<file path="config.mk">
export PLATFORM = asap7
export DESIGN_NAME = control_unit_fft_iter_gen
export DESIGN_NICKNAME = d
export VERILOG_FILES = /design/src/rtl/control_unit_fft_iter_gen.sv
export SDC_FILE = /design/constraint.sdc
export NUM_CORES = 1
export LEC_CHECK = 0
export BUFFER_PORTS_ARGS = -buffer_cell BUFx3_ASAP7_75t_R
export CAP_MARGIN = 20
export CORE_MARGIN = 0.5
export CORE_UTILIZATION = 30
export CORNER = BC
export DETAILED_ROUTE_END_ITERATION = 10
export SETUP_SLACK_MARGIN = 2.0
export SYNTH_ARGS = -nofsm -noshare
export SYNTH_HDL_FRONTEND = slang
export SYNTH_SLANG_ARGS = --single-unit
</file>
<file path="constraint.sdc">
# times in ps, capacitances in fF
create_clock -name CLK -period 480 [get_ports CLK]
set_input_delay 96 -clock CLK [delete_from_list [all_inputs] [get_ports CLK]]
set_output_delay 96 -clock CLK [all_outputs]
set_load 1 [all_outputs]
</file>
<file path="src/rtl/control_unit_fft_iter_gen.sv">
// -----------------------------------------------------------------------------
// control_unit_fft_iter_gen
//
// Sequencer for an iterative in-place FFT engine. A transform is LAYERS layers
// of BUTTERFLYES butterflies. Each butterfly takes BUT_CYC = 4/BUT_MUL_COUNT
// cycles. After the last butterfly of a layer the unit waits PIPE_LAT cycles
// for the datapath to drain, then advances the layer.
//
// Ports
//   CLK        sole clock, rising edge
//   RST        asynchronous active-low reset
//   EN         global enable; 0 freezes all state and masks the strobes
//   START      transform request, only looked at while idle
//   BUT_STROB  butterfly-start strobe (phase 0 of each butterfly)
//   LAY_EN     layer-advance pulse (last drain cycle of a layer)
//   ADDR_EN    address-generator advance (last phase of each butterfly)
//   Wr         result-memory write enable, ADDR_EN delayed PIPE_LAT cycles
//   FIRST      high while layer 0 is being processed
//   BUSY       high from the first RUN cycle through the final write
//   DONE       one-cycle pulse on the final write of a transform
//   LAYER      current layer index
//   BUTT       current butterfly index
// -----------------------------------------------------------------------------
module control_unit_fft_iter_gen #(
  parameter int LAYERS        = 5,
  parameter int BUTTERFLYES   = 16,
  parameter int LayWL         = 3,
  parameter int ButtWL        = 4,
  parameter int BUT_MUL_COUNT = 1,
  parameter int PIPE_LAT      = 2
) (
  input  logic              CLK,
  input  logic              RST,
  input  logic              EN,
  input  logic              START,
  output logic              BUT_STROB,
  output logic              LAY_EN,
  output logic              ADDR_EN,
  output logic              Wr,
  output logic              FIRST,
  output logic              BUSY,
  output logic              DONE,
  output logic [LayWL-1:0]  LAYER,
  output logic [ButtWL-1:0] BUTT
);

  localparam int BUT_CYC = 4 / BUT_MUL_COUNT;
  localparam int FC_W    = (PIPE_LAT > 1) ? $clog2(PIPE_LAT) : 1;

  generate
    if (BUT_MUL_COUNT != 1 && BUT_MUL_COUNT != 2 && BUT_MUL_COUNT != 4) begin : g_bad_mul
      $error("control_unit_fft_iter_gen: BUT_MUL_COUNT must be 1, 2 or 4");
    end
    if (PIPE_LAT < 1) begin : g_bad_lat
      $error("control_unit_fft_iter_gen: PIPE_LAT must be >= 1");
    end
  endgenerate

  typedef enum logic [1:0] {
    S_IDLE  = 2'd0,
    S_RUN   = 2'd1,
    S_FLUSH = 2'd2
  } state_t;

  state_t              state;
  logic [1:0]          ph;      // phase within a butterfly, 0..BUT_CYC-1
  logic [FC_W-1:0]     fcnt;    // drain-cycle counter in FLUSH
  logic [ButtWL-1:0]   butt;
  logic [LayWL-1:0]    layer;
  logic [PIPE_LAT-1:0] dline;   // ADDR_EN history; the oldest bit drives Wr

  logic ph_first;
  logic ph_last;
  logic butt_last;
  logic layer_last;
  logic strob_int;
  logic addr_int;
  logic lay_int;

  // Internal (ungated) decodes of registered state. EN only masks the pulses
  // at the outputs, so the strobes never see START combinationally.
  assign ph_first   = (ph == 2'd0);
  assign ph_last    = (ph == 2'(BUT_CYC - 1));
  assign butt_last  = (butt == ButtWL'(BUTTERFLYES - 1));
  assign layer_last = (layer == LayWL'(LAYERS - 1));
  assign strob_int  = (state == S_RUN) && ph_first;
  assign addr_int   = (state == S_RUN) && ph_last;
  assign lay_int    = (state == S_FLUSH) && (fcnt == FC_W'(PIPE_LAT - 1));

  assign BUT_STROB = EN && strob_int;
  assign ADDR_EN   = EN && addr_int;
  assign Wr        = EN && dline[PIPE_LAT-1];
  assign LAY_EN    = EN && lay_int;
  assign DONE      = EN && lay_int && layer_last;
  assign BUSY      = (state != S_IDLE);
  assign FIRST     = BUSY && (layer == '0);
  assign LAYER     = layer;
  assign BUTT      = butt;

  // NOTE: every register here uses non-blocking assignments so all updates in
  // one edge read the pre-edge values; blocking ones would make the delay
  // line collapse into a single stage.
  always_ff @(posedge CLK or negedge RST) begin
    if (!RST) begin
      state <= S_IDLE;
      ph    <= '0;
      fcnt  <= '0;
      butt  <= '0;
      layer <= '0;
      dline <= '0;
    end else if (EN) begin
      dline[0] <= addr_int;
      for (int i = 1; i < PIPE_LAT; i++) begin
        dline[i] <= dline[i-1];
      end

      case (state)
        S_IDLE: begin
          if (START) begin
            state <= S_RUN;
            ph    <= '0;
            butt  <= '0;
          end
        end

        S_RUN: begin
          if (ph_last) begin
            ph <= '0;
            if (butt_last) begin
              butt  <= '0;
              fcnt  <= '0;
              state <= S_FLUSH;
            end else begin
              butt <= butt + ButtWL'(1);
            end
          end else begin
            ph <= ph + 2'd1;
          end
        end

        S_FLUSH: begin
          if (lay_int) begin
            fcnt <= '0;
            if (layer_last) begin
              layer <= '0;
              state <= S_IDLE;
            end else begin
              layer <= layer + LayWL'(1);
              ph    <= '0;
              butt  <= '0;
              state <= S_RUN;
            end
          end else begin
            fcnt <= fcnt + FC_W'(1);
          end
        end

        default: state <= S_IDLE;
      endcase
    end
  end

endmodule

</file>
==> results of run 1 <==
## per-layer routing
| layer | GRT usage, % | wire length, um |
|---|---|---|
| M5 | 1.23 | 3 |
| M3 | 10.4 | 106 |
| M7 | 0 | 0 |
| M6 | 0 | 0 |
| M2 | 12.4 | 94 |
| M4 | 2.56 | 18 |
## layout make-up
class | count | area [um2]
Fill cell | 233 | 23.7
Multi-Input combinational cell | 63 | 6.43
Sequential cell | 14 | 5.31
Timing Repair Buffer | 17 | 1.49
Tap cell | 46 | 1.34
Inverter | 16 | 0.802
Tie cell | 14 | 0.612
Clock buffer | 3 | 0.219
## final timing paths
| path | start | cells past startpoint | endpoint | slack [ps] |
|---|---|---|---|---|
| setup / recovery | EN | 5 | ADDR_EN | 191 |
| min in group asynchronous | RST | 1 | BUTT[2] | 62 |
| max in group asynchronous | RST | 1 | LAYER[0] | 406 |
| setup reg to reg | state[0] | 6 | LAYER[2] | 289 |
| hold reg to reg | dline[0] | 1 | dline[0] | 40 |
| hold / removal | dline[0] | 1 | dline[0] | 40 |
## worst max-delay path, stage by stage
cell and delay, ps:
BUFx3 19, OA31x2 29, NAND2x1 19, INVx1 12, BUFx3 15
## state kept, by name (all words and copies together) (netlist names)
name and flops:
LAYER 3, ph 2, fcnt 1, state 2, dline 2, BUTT 4
## power groups by stage
stage / Sequential [mW] / Combinational (mW) / Clock [mW]
2_1_floorplan: 0.0804 / 0.0738 / 0
3_3_place_gp: 0.0846 / 0.0955 / 0
3_5_place_dp: 0.0851 / 0.0959 / 0
4_1_cts: 0.0839 / 0.0962 / 0.0231
5_1_grt: 0.0854 / 0.101 / 0.0241
6_report: 0.0836 / 0.0957 / 0.0221
## cells by family (layout without fill, tap and decap cells)
kind of cell | count (synthesis) | after routing | synth area share [%]
flip-flops | 14 | 14 | 41.6
AND/OR/NAND/NOR | 34 | 34 | 24.3
buffers and inverters | 18 | 36 | 7.55
other | 1 | 14 | 0.343
XOR/XNOR | 2 | 2 | 2.52
AO/OA/AOI/OAI | 27 | 27 | 23.7
## cell usage in the layout, fill, tap and decap left out
cell type     n
OA21x2        7
OA31x2        1
AND3x1        2
OR4x2         1
INVx2         1
AO21x1        7
AO22x2        1
INVx4         2
OR2x2         1
AO22x1        1
BUFx2         3
OR3x1         8
XNOR2x2       2
AND4x1        2
INVx1        13
NOR2x1        3
OA211x2       2
AND2x2        5
AND4x2        2
DFFASRHQNx1  14
TIEHIx1      14
OAI22x1       1
OAI21x1       7
BUFx3        17
NAND2x1      10
## per-stage QoR
stage	worst slack, ps	cells	instance area, um2	power, mW	utilization [%]
after detailed placement	192	170	16.0	0.181	40.0
after global placement	195	170	16.0	0.180	40.0
after global routing	182	173	16.2	0.210	40.6
final	191	173	16.2	0.201	40.6
after floorplan	235	109	13.3	0.154	-
after CTS	190	173	16.2	0.203	40.6
==> flow_metrics.tcl, run 1 <==
set metrics [dict create \
    ys_types 25 \
    pwr-share-comb_pct 47.5 \
    cts_made_buffers 3 \
    drtIter0Drc 38 \
    cp.arrival_ps 193 \
    root_buffer "BUFx2" \
    ys_seq_area_share_pct 41.6 \
    maxCapViolations 0 \
    die_h_um 7.52 \
    h-tree-depth 1 \
    row_count 23 \
    vias_per_cell 5.36 \
    cp-end-kind "primary output" \
    port_buffers 17 \
    grt_pass1_wl_um 401 \
    core_area_um2 39.9 \
    p_leak_nw 8.68 \
    drive_above_1_share_pct 35.4 \
    finClkSkew_ps 2.20 \
    dpl.hpwl_um 170 \
    fin_nets 133 \
    min_path_type "register to register" \
    yosys_warnings 1 \
    routed_wl_um 223 \
    area_growth_pct 27.1 \
    start_kind "primary input" \
    syn_area_um2 12.7 \
    cts_hold_buf 0 \
    initial_utilization_pct 31.9 \
    antenna_cells 0 \
    grt_max_degree 15 \
    setup_viol_count_final 0 \
    postCtsResizedCells 0 \
    clock_power_share_pct 11.0 \
    crit_type "primary input to primary output" \
    worstSkewPairLatency_ps 31 \
    hold_viol_final 0 \
    vias 927 \
    cts_buffer_depth 2 \
    grtUsageTotal_pct 5.43 \
    synth.most_common_cell "DFFASRHQNx1" \
    grt_pass1_vias 934 \
    dieArea_um2 56.5 \
    crit_fanout 14 \
    synth_commonest_cells "14 x DFFASRHQNx1, 13 x INVx1, 10 x NAND2x1, 8 x OR3x1" \
    status "finished clean" \
    post_cts.repair.setup_buffers 0 \
    p_switching_uw 79.8 \
    yosys.area.top_type "DFFASRHQNx1" \
    rsz0062_at_grt "no" \
    finalMaxSlewViolations 0 \
    p_per_area_mw_per_mm2 12400 \
    gp_congestion 0.524 \
    syn_area_per_cell_um2 0.133 \
    overflow 0 \
    drc_errors 0 \
    die_width_um 7.52 \
    ios 18 \
    period_share_pct 60.1 \
    period_minus_slack_ps 289 \
    synth_area_leaders "DFFASRHQNx1 42%, NAND2x1 6.9%, OAI21x1 6.4%" \
    drt-wirelength-per-cell_um 1.29 \
    cts_tree "done" \
    fmax_ghz 3.46 \
    crit_required_ps 384 \
    worst_pin_slew_ps 72.8 \
    synth_top_cell_area_share_pct 41.6 \
    peakVddDrop_uv 2320 \
    hold_slack_ps 39.9 \
    intPower_uw 121 \
    async_flop_share_pct 100 \
    ant_nets 0 \
    maxSlewHeadroom_pct 77.2 \
    cts.sinks 14 \
    clk_pin_slew_ps 18 \
    first_pass_iters 3 \
    synth_ff_type "DFFASRHQNx1" \
    netlist_instances 96 \
    swShare_pct 39.7 \
    setup_tns_ps 0 \
    p_seq_share_pct 41.5 \
    ys_ff_latch 14 \
]
Power figures use the tool's default switching activity.
==> inputs of run 2 (changes only) <==
==> constraint.sdc (replaced) <==
# times in ps, capacitances in fF
create_clock -name CLK -period 300 [get_ports CLK]
set_input_delay 60 -clock CLK [delete_from_list [all_inputs] [get_ports CLK]]
set_output_delay 60 -clock CLK [all_outputs]
set_load 1 [all_outputs]
==> run 2 against run 1 <==
Effect of this change:
- clock power grew 140%
- cell area is 1.1% higher
- cell count is 0.58% higher
- power rose by 68%
- worst setup slack worse by 150 ps
- register-to-register slack lost 180 ps
- sequential power increased by 59%
- clock-buffer cell count up 1
- clock skew is 0.19 ps lower
- sequential share of layout area shrank 0.35 points
- global-route usage shrank 0.16 points
- worst hold slack worse by 15 ps
- critical path type is now register to primary output
- largest cell class unchanged
==> flow_metrics.tcl, run 2 (synthesis results as in run 1) <==
set metrics [dict create \
    status "finished clean" \
    intPower_uw 209 \
    routed_wl_um 221 \
    finalMaxSlewViolations 0 \
    start_kind "register" \
    p_switching_uw 129 \
    cp.arrival_ps 194 \
    maxSlewHeadroom_pct 77.2 \
    antenna_cells 0 \
    rsz0062_at_grt "no" \
    fmax_ghz 3.93 \
    area_growth_pct 28.5 \
    period_minus_slack_ps 254 \
    worst_pin_slew_ps 73.0 \
    port_buffers 17 \
    fin_nets 133 \
    mostFrequentLayoutCell "BUFx3" \
    pwr-share-comb_pct 45.2 \
    postCtsResizedCells 0 \
    crit_required_ps 240 \
    hold_viol_final 0 \
    cts_buffer_depth 2 \
    vias_per_cell 5.44 \
    grt_pass1_wl_um 386 \
    post_cts.repair.setup_buffers 0 \
    grtUsageTotal_pct 5.27 \
    h-tree-depth 1 \
    initial_utilization_pct 31.9 \
    drt-wirelength-per-cell_um 1.27 \
    cts_made_buffers 3 \
    root_buffer "BUFx2" \
    crit_type "register to primary output" \
    die_h_um 7.52 \
    setup_viol_count_final 0 \
    overflow 0 \
    clk_pin_slew_ps 19 \
    crit_fanout 11 \
    peakVddDrop_uv 3760 \
    dieArea_um2 56.5 \
    row_count 23 \
    hold_slack_ps 24.5 \
    clock_power_share_pct 15.4 \
    vias 946 \
    first_pass_iters 2 \
    die_width_um 7.52 \
    p_seq_share_pct 39.4 \
    maxCapViolations 0 \
    cp-end-kind "primary output" \
    grt_pass1_vias 873 \
    dpl.hpwl_um 168 \
    drtIter0Drc 22 \
    setup_tns_ps 0 \
    grt_max_degree 15 \
    cts.sinks 14 \
    finClkSkew_ps 2.01 \
    period_share_pct 84.8 \
    gp_congestion 0.496 \
    worstSkewPairLatency_ps 31 \
    ant_nets 0 \
    p_per_area_mw_per_mm2 20700 \
    ios 18 \
    drc_errors 0 \
    cts_hold_buf 0 \
    drive_above_1_share_pct 35.9 \
    largest_register_ffs 4 \
    min_path_type "primary input to asynchronous set/reset pin" \
    fill_cells 221 \
    final_cell_mix "17 x BUFx3, 14 x DFFASRHQNx1, 14 x TIEHIx1, 13 x INVx1, 10 x NAND2x1" \
    cts_tree "done" \
    core_area_um2 39.9 \
    p_leak_nw 8.83 \
    swShare_pct 38.2 \
]
==> run 2: cell count changes in the layout (fill, tap and decap cells not counted), sizes merged <==
cell  previous run  this run
BUF             20        21
==> run 2: through the flow <==
stage	instances	instance area, um2	total power, mW	utilization, %	worst slack [ps]
6_report	174	16.4	0.338	41.0	45.7
5_1_grt	174	16.4	0.352	41.0	38.1
4_1_cts	174	16.4	0.341	41.0	45.6
3_5_place_dp	170	16.0	0.289	40.0	82.9
3_3_place_gp	170	16.0	0.288	40.0	85.6
2_1_floorplan	109	13.3	0.247	-	117
==> run 2: power by group through the flow <==
stage	clock network [mW]	registers, mW	logic, mW
2_1_floorplan	0	0.129	0.118
3_5_place_dp	0	0.136	0.153
4_1_cts	0.0536	0.133	0.154
5_1_grt	0.0556	0.136	0.161
6_report	0.0520	0.133	0.153
3_3_place_gp	0	0.135	0.153
==> run 2: per-layer routing <==
| layer | vias to the layer above | global-route usage, % | wire, um |
|---|---|---|---|
| M1 | 371 | - | - |
| M2 | 529 | 12.0 | 96 |
| M3 | 40 | 10.0 | 104 |
| M4 | 6 | 2.63 | 17 |
| M5 | 0 | 1.15 | 3 |
| M6 | 0 | 0 | 0 |
| M7 | - | 0 | 0 |
==> run 2: worst paths after layout <==
kind	startpoint	to	slack (ps)	cells past startpoint
min reg2reg	dline[0]	dline[0]	41	1
max	state[1]	ADDR_EN	46	5
max reg2reg	state[1]	LAYER[2]	110	5
min in group CLK	dline[0]	dline[0]	41	1
max in group asynchronous	RST	LAYER[2]	263	1
min	RST	BUTT[2]	25	1
==> run 2: critical path: stages, from the launching register on <==
cell and delay, ps:
DFFASRHQNx1 72, INVx2 19, OA31x2 29, NAND2x1 15
INVx1 13, BUFx3 14
==> run 2: area by class of cell <==
type	count	area [um2]	area share, %
clock buffers	4	0.394	2.40
multi-input cells	63	6.43	39.3
well taps	46	1.34	8.19
inverters	16	0.802	4.90
tie cells	14	0.612	3.74
flip-flops and latches	14	5.31	32.4
repair buffers	17	1.49	9.08
==> inputs of run 3 (changes only) <==
==> constraint.sdc (replaced) <==
# times in ps, capacitances in fF
create_clock -name CLK -period 210 [get_ports CLK]
set_input_delay 42 -clock CLK [delete_from_list [all_inputs] [get_ports CLK]]
set_output_delay 42 -clock CLK [all_outputs]
set_load 1 [all_outputs]
==> run 3 against run 2 <==
Effect of this change:
- combinational power up 67%
- non-clock buffer count up 13
- clock-buffer cell count unchanged
- cell count up 7.5%
- power up 52%
- clock skew up 0.12 ps
- global-route usage up 0.46 points
- die area unchanged
- critical path depth down 1
- routed wire length up 12%
- register-to-register slack worse by 91 ps
- critical endpoint is now DONE
==> flow_metrics.tcl, run 3 (synthesis results as in run 1) <==
set metrics [dict create \
    maxSlewHeadroom_pct 86.0 \
    drive_above_1_share_pct 43.3 \
    vias_per_cell 5.49 \
    cts_tree "done" \
    clk_pin_slew_ps 19 \
    core_area_um2 39.9 \
    crit_type "register to primary output" \
    maxCapViolations 0 \
    peakVddDrop_uv 6230 \
    fin_nets 146 \
    clock_power_share_pct 14.5 \
    fin_area_um2 17.6 \
    area_growth_pct 38.0 \
    gp_congestion 0.497 \
    utilization_pct 44.1 \
    die_h_um 7.52 \
    p_switching_uw 194 \
    mostFrequentLayoutCell "BUFx3" \
    rsz0062_at_grt "yes" \
    p_seq_share_pct 35.9 \
    first_pass_iters 2 \
    r2r-end "BUTT[0]" \
    setup_tns_ps 0 \
    crit_fanout 4 \
    cp-end-kind "primary output" \
    finClkSkew_ps 2.13 \
    drt-wirelength-per-cell_um 1.32 \
    port_buffers 17 \
    routed_wl_um 247 \
    place_area_um2 16.1 \
    worstSkewPairLatency_ps 31 \
    dpl_worst_slack_ps 20.0 \
    rr_worst_depth 7 \
    hold_slack_ps 7.03 \
    drc_errors 0 \
    cts.sinks 14 \
    antenna_cells 0 \
    multi_input_area_um2 6.49 \
    swShare_pct 37.8 \
    final_cell_mix "30 x BUFx3, 14 x DFFASRHQNx1, 14 x TIEHIx1, 12 x INVx1, 9 x NAND2x1" \
    start_kind "register" \
    setup_viol_count_final 0 \
    fill_cells 226 \
    drtIter0Drc 19 \
    grtUsageTotal_pct 5.73 \
    worst_pin_slew_ps 44.8 \
    p_leak_nw 10.6 \
    ant_nets 0 \
    root_buffer "BUFx2" \
    cp.arrival_ps 164 \
    dieArea_um2 56.5 \
    intPower_uw 320 \
    r2r_start "state[0]" \
    crit_required_ps 168 \
    fin_cells 187 \
    setup_ws_ps 4.30 \
    status "finished clean" \
    min_path_type "primary input to asynchronous set/reset pin" \
    h-tree-depth 1 \
    finalMaxSlewViolations 0 \
    die_width_um 7.52 \
    period_share_pct 98.0 \
    cts_made_buffers 3 \
    grt_max_degree 15 \
    largest_register_ffs 4 \
    p_per_area_mw_per_mm2 29200 \
    vias 1027 \
    fmax_ghz 4.86 \
    row_count 23 \
    finalPower_uw 514 \
    hold_viol_final 0 \
    seqCellArea_um2 5.31 \
    initial_utilization_pct 31.9 \
    r2r_slack_ps 19 \
    period_minus_slack_ps 206 \
    dpl.hpwl_um 178 \
    overflow 0 \
    cts_buffer_depth 2 \
    dpl.cell_count 171 \
    pwr-share-comb_pct 49.6 \
    grt_pass1_vias 953 \
    grt_pass1_wl_um 416 \
    ios 18 \
]
run 3: cell count changes in the layout (fill, tap and decap cells not counted), sizes merged:
cell | before | now
BUF | 21 | 34
run 3: routing by layer:
metal  track usage [%]  vias to the layer above  share of wire (%)  wire [um]
M1                   -                      397                  -          -
M2                13.0                      563                 41        102
M3                11.3                       61                 48        119
M4                1.90                        6                8.5         21
M5                1.69                        0                1.2          3
M6                   0                        0                  0          0
M7                   0                        -                  0          0
run 3: power groups by stage:
stage,registers [mW],clock network [mW],logic (mW)
after floorplan,0.184,0,0.169
after global routing,0.187,0.0781,0.266
final,0.185,0.0746,0.255
after detailed placement,0.193,0,0.222
after global placement,0.192,0,0.221
after CTS,0.185,0.0750,0.251
run 3: timing repair:
action,4_1_cts,5_1_grt
endpoints found under the hold margin,0,0
endpoints found under the setup margin,4,5
hold buffers,0,0
setup buffers,8,4
pin swaps,3,3
resized for setup,1,1
run 3: how the worst max path moves through the flow:
stage                     startpoint       end  slack [ps]
after floorplan             state[0]  LAYER[2]          32
after global placement      state[1]   ADDR_EN          23
after detailed placement    state[1]   ADDR_EN          20
after CTS                   state[1]      DONE           3
after global routing        state[1]      DONE        -0.4
final                       state[1]      DONE           4
run 3: layout make-up:
type | count | area share [%]
multi-input combinational | 63 | 36.9
sequential | 14 | 30.2
timing repair buffer | 30 | 14.9
tap | 46 | 7.63
inverter | 16 | 4.64
tie | 14 | 3.48
clock buffer | 4 | 2.24
run 3: worst max-delay path, cell delays in order (launching register included):
cell and delay [ps]:
DFFASRHQNx1 51, BUFx3 21, OR4x2 36, NOR2x1 10
BUFx3 13
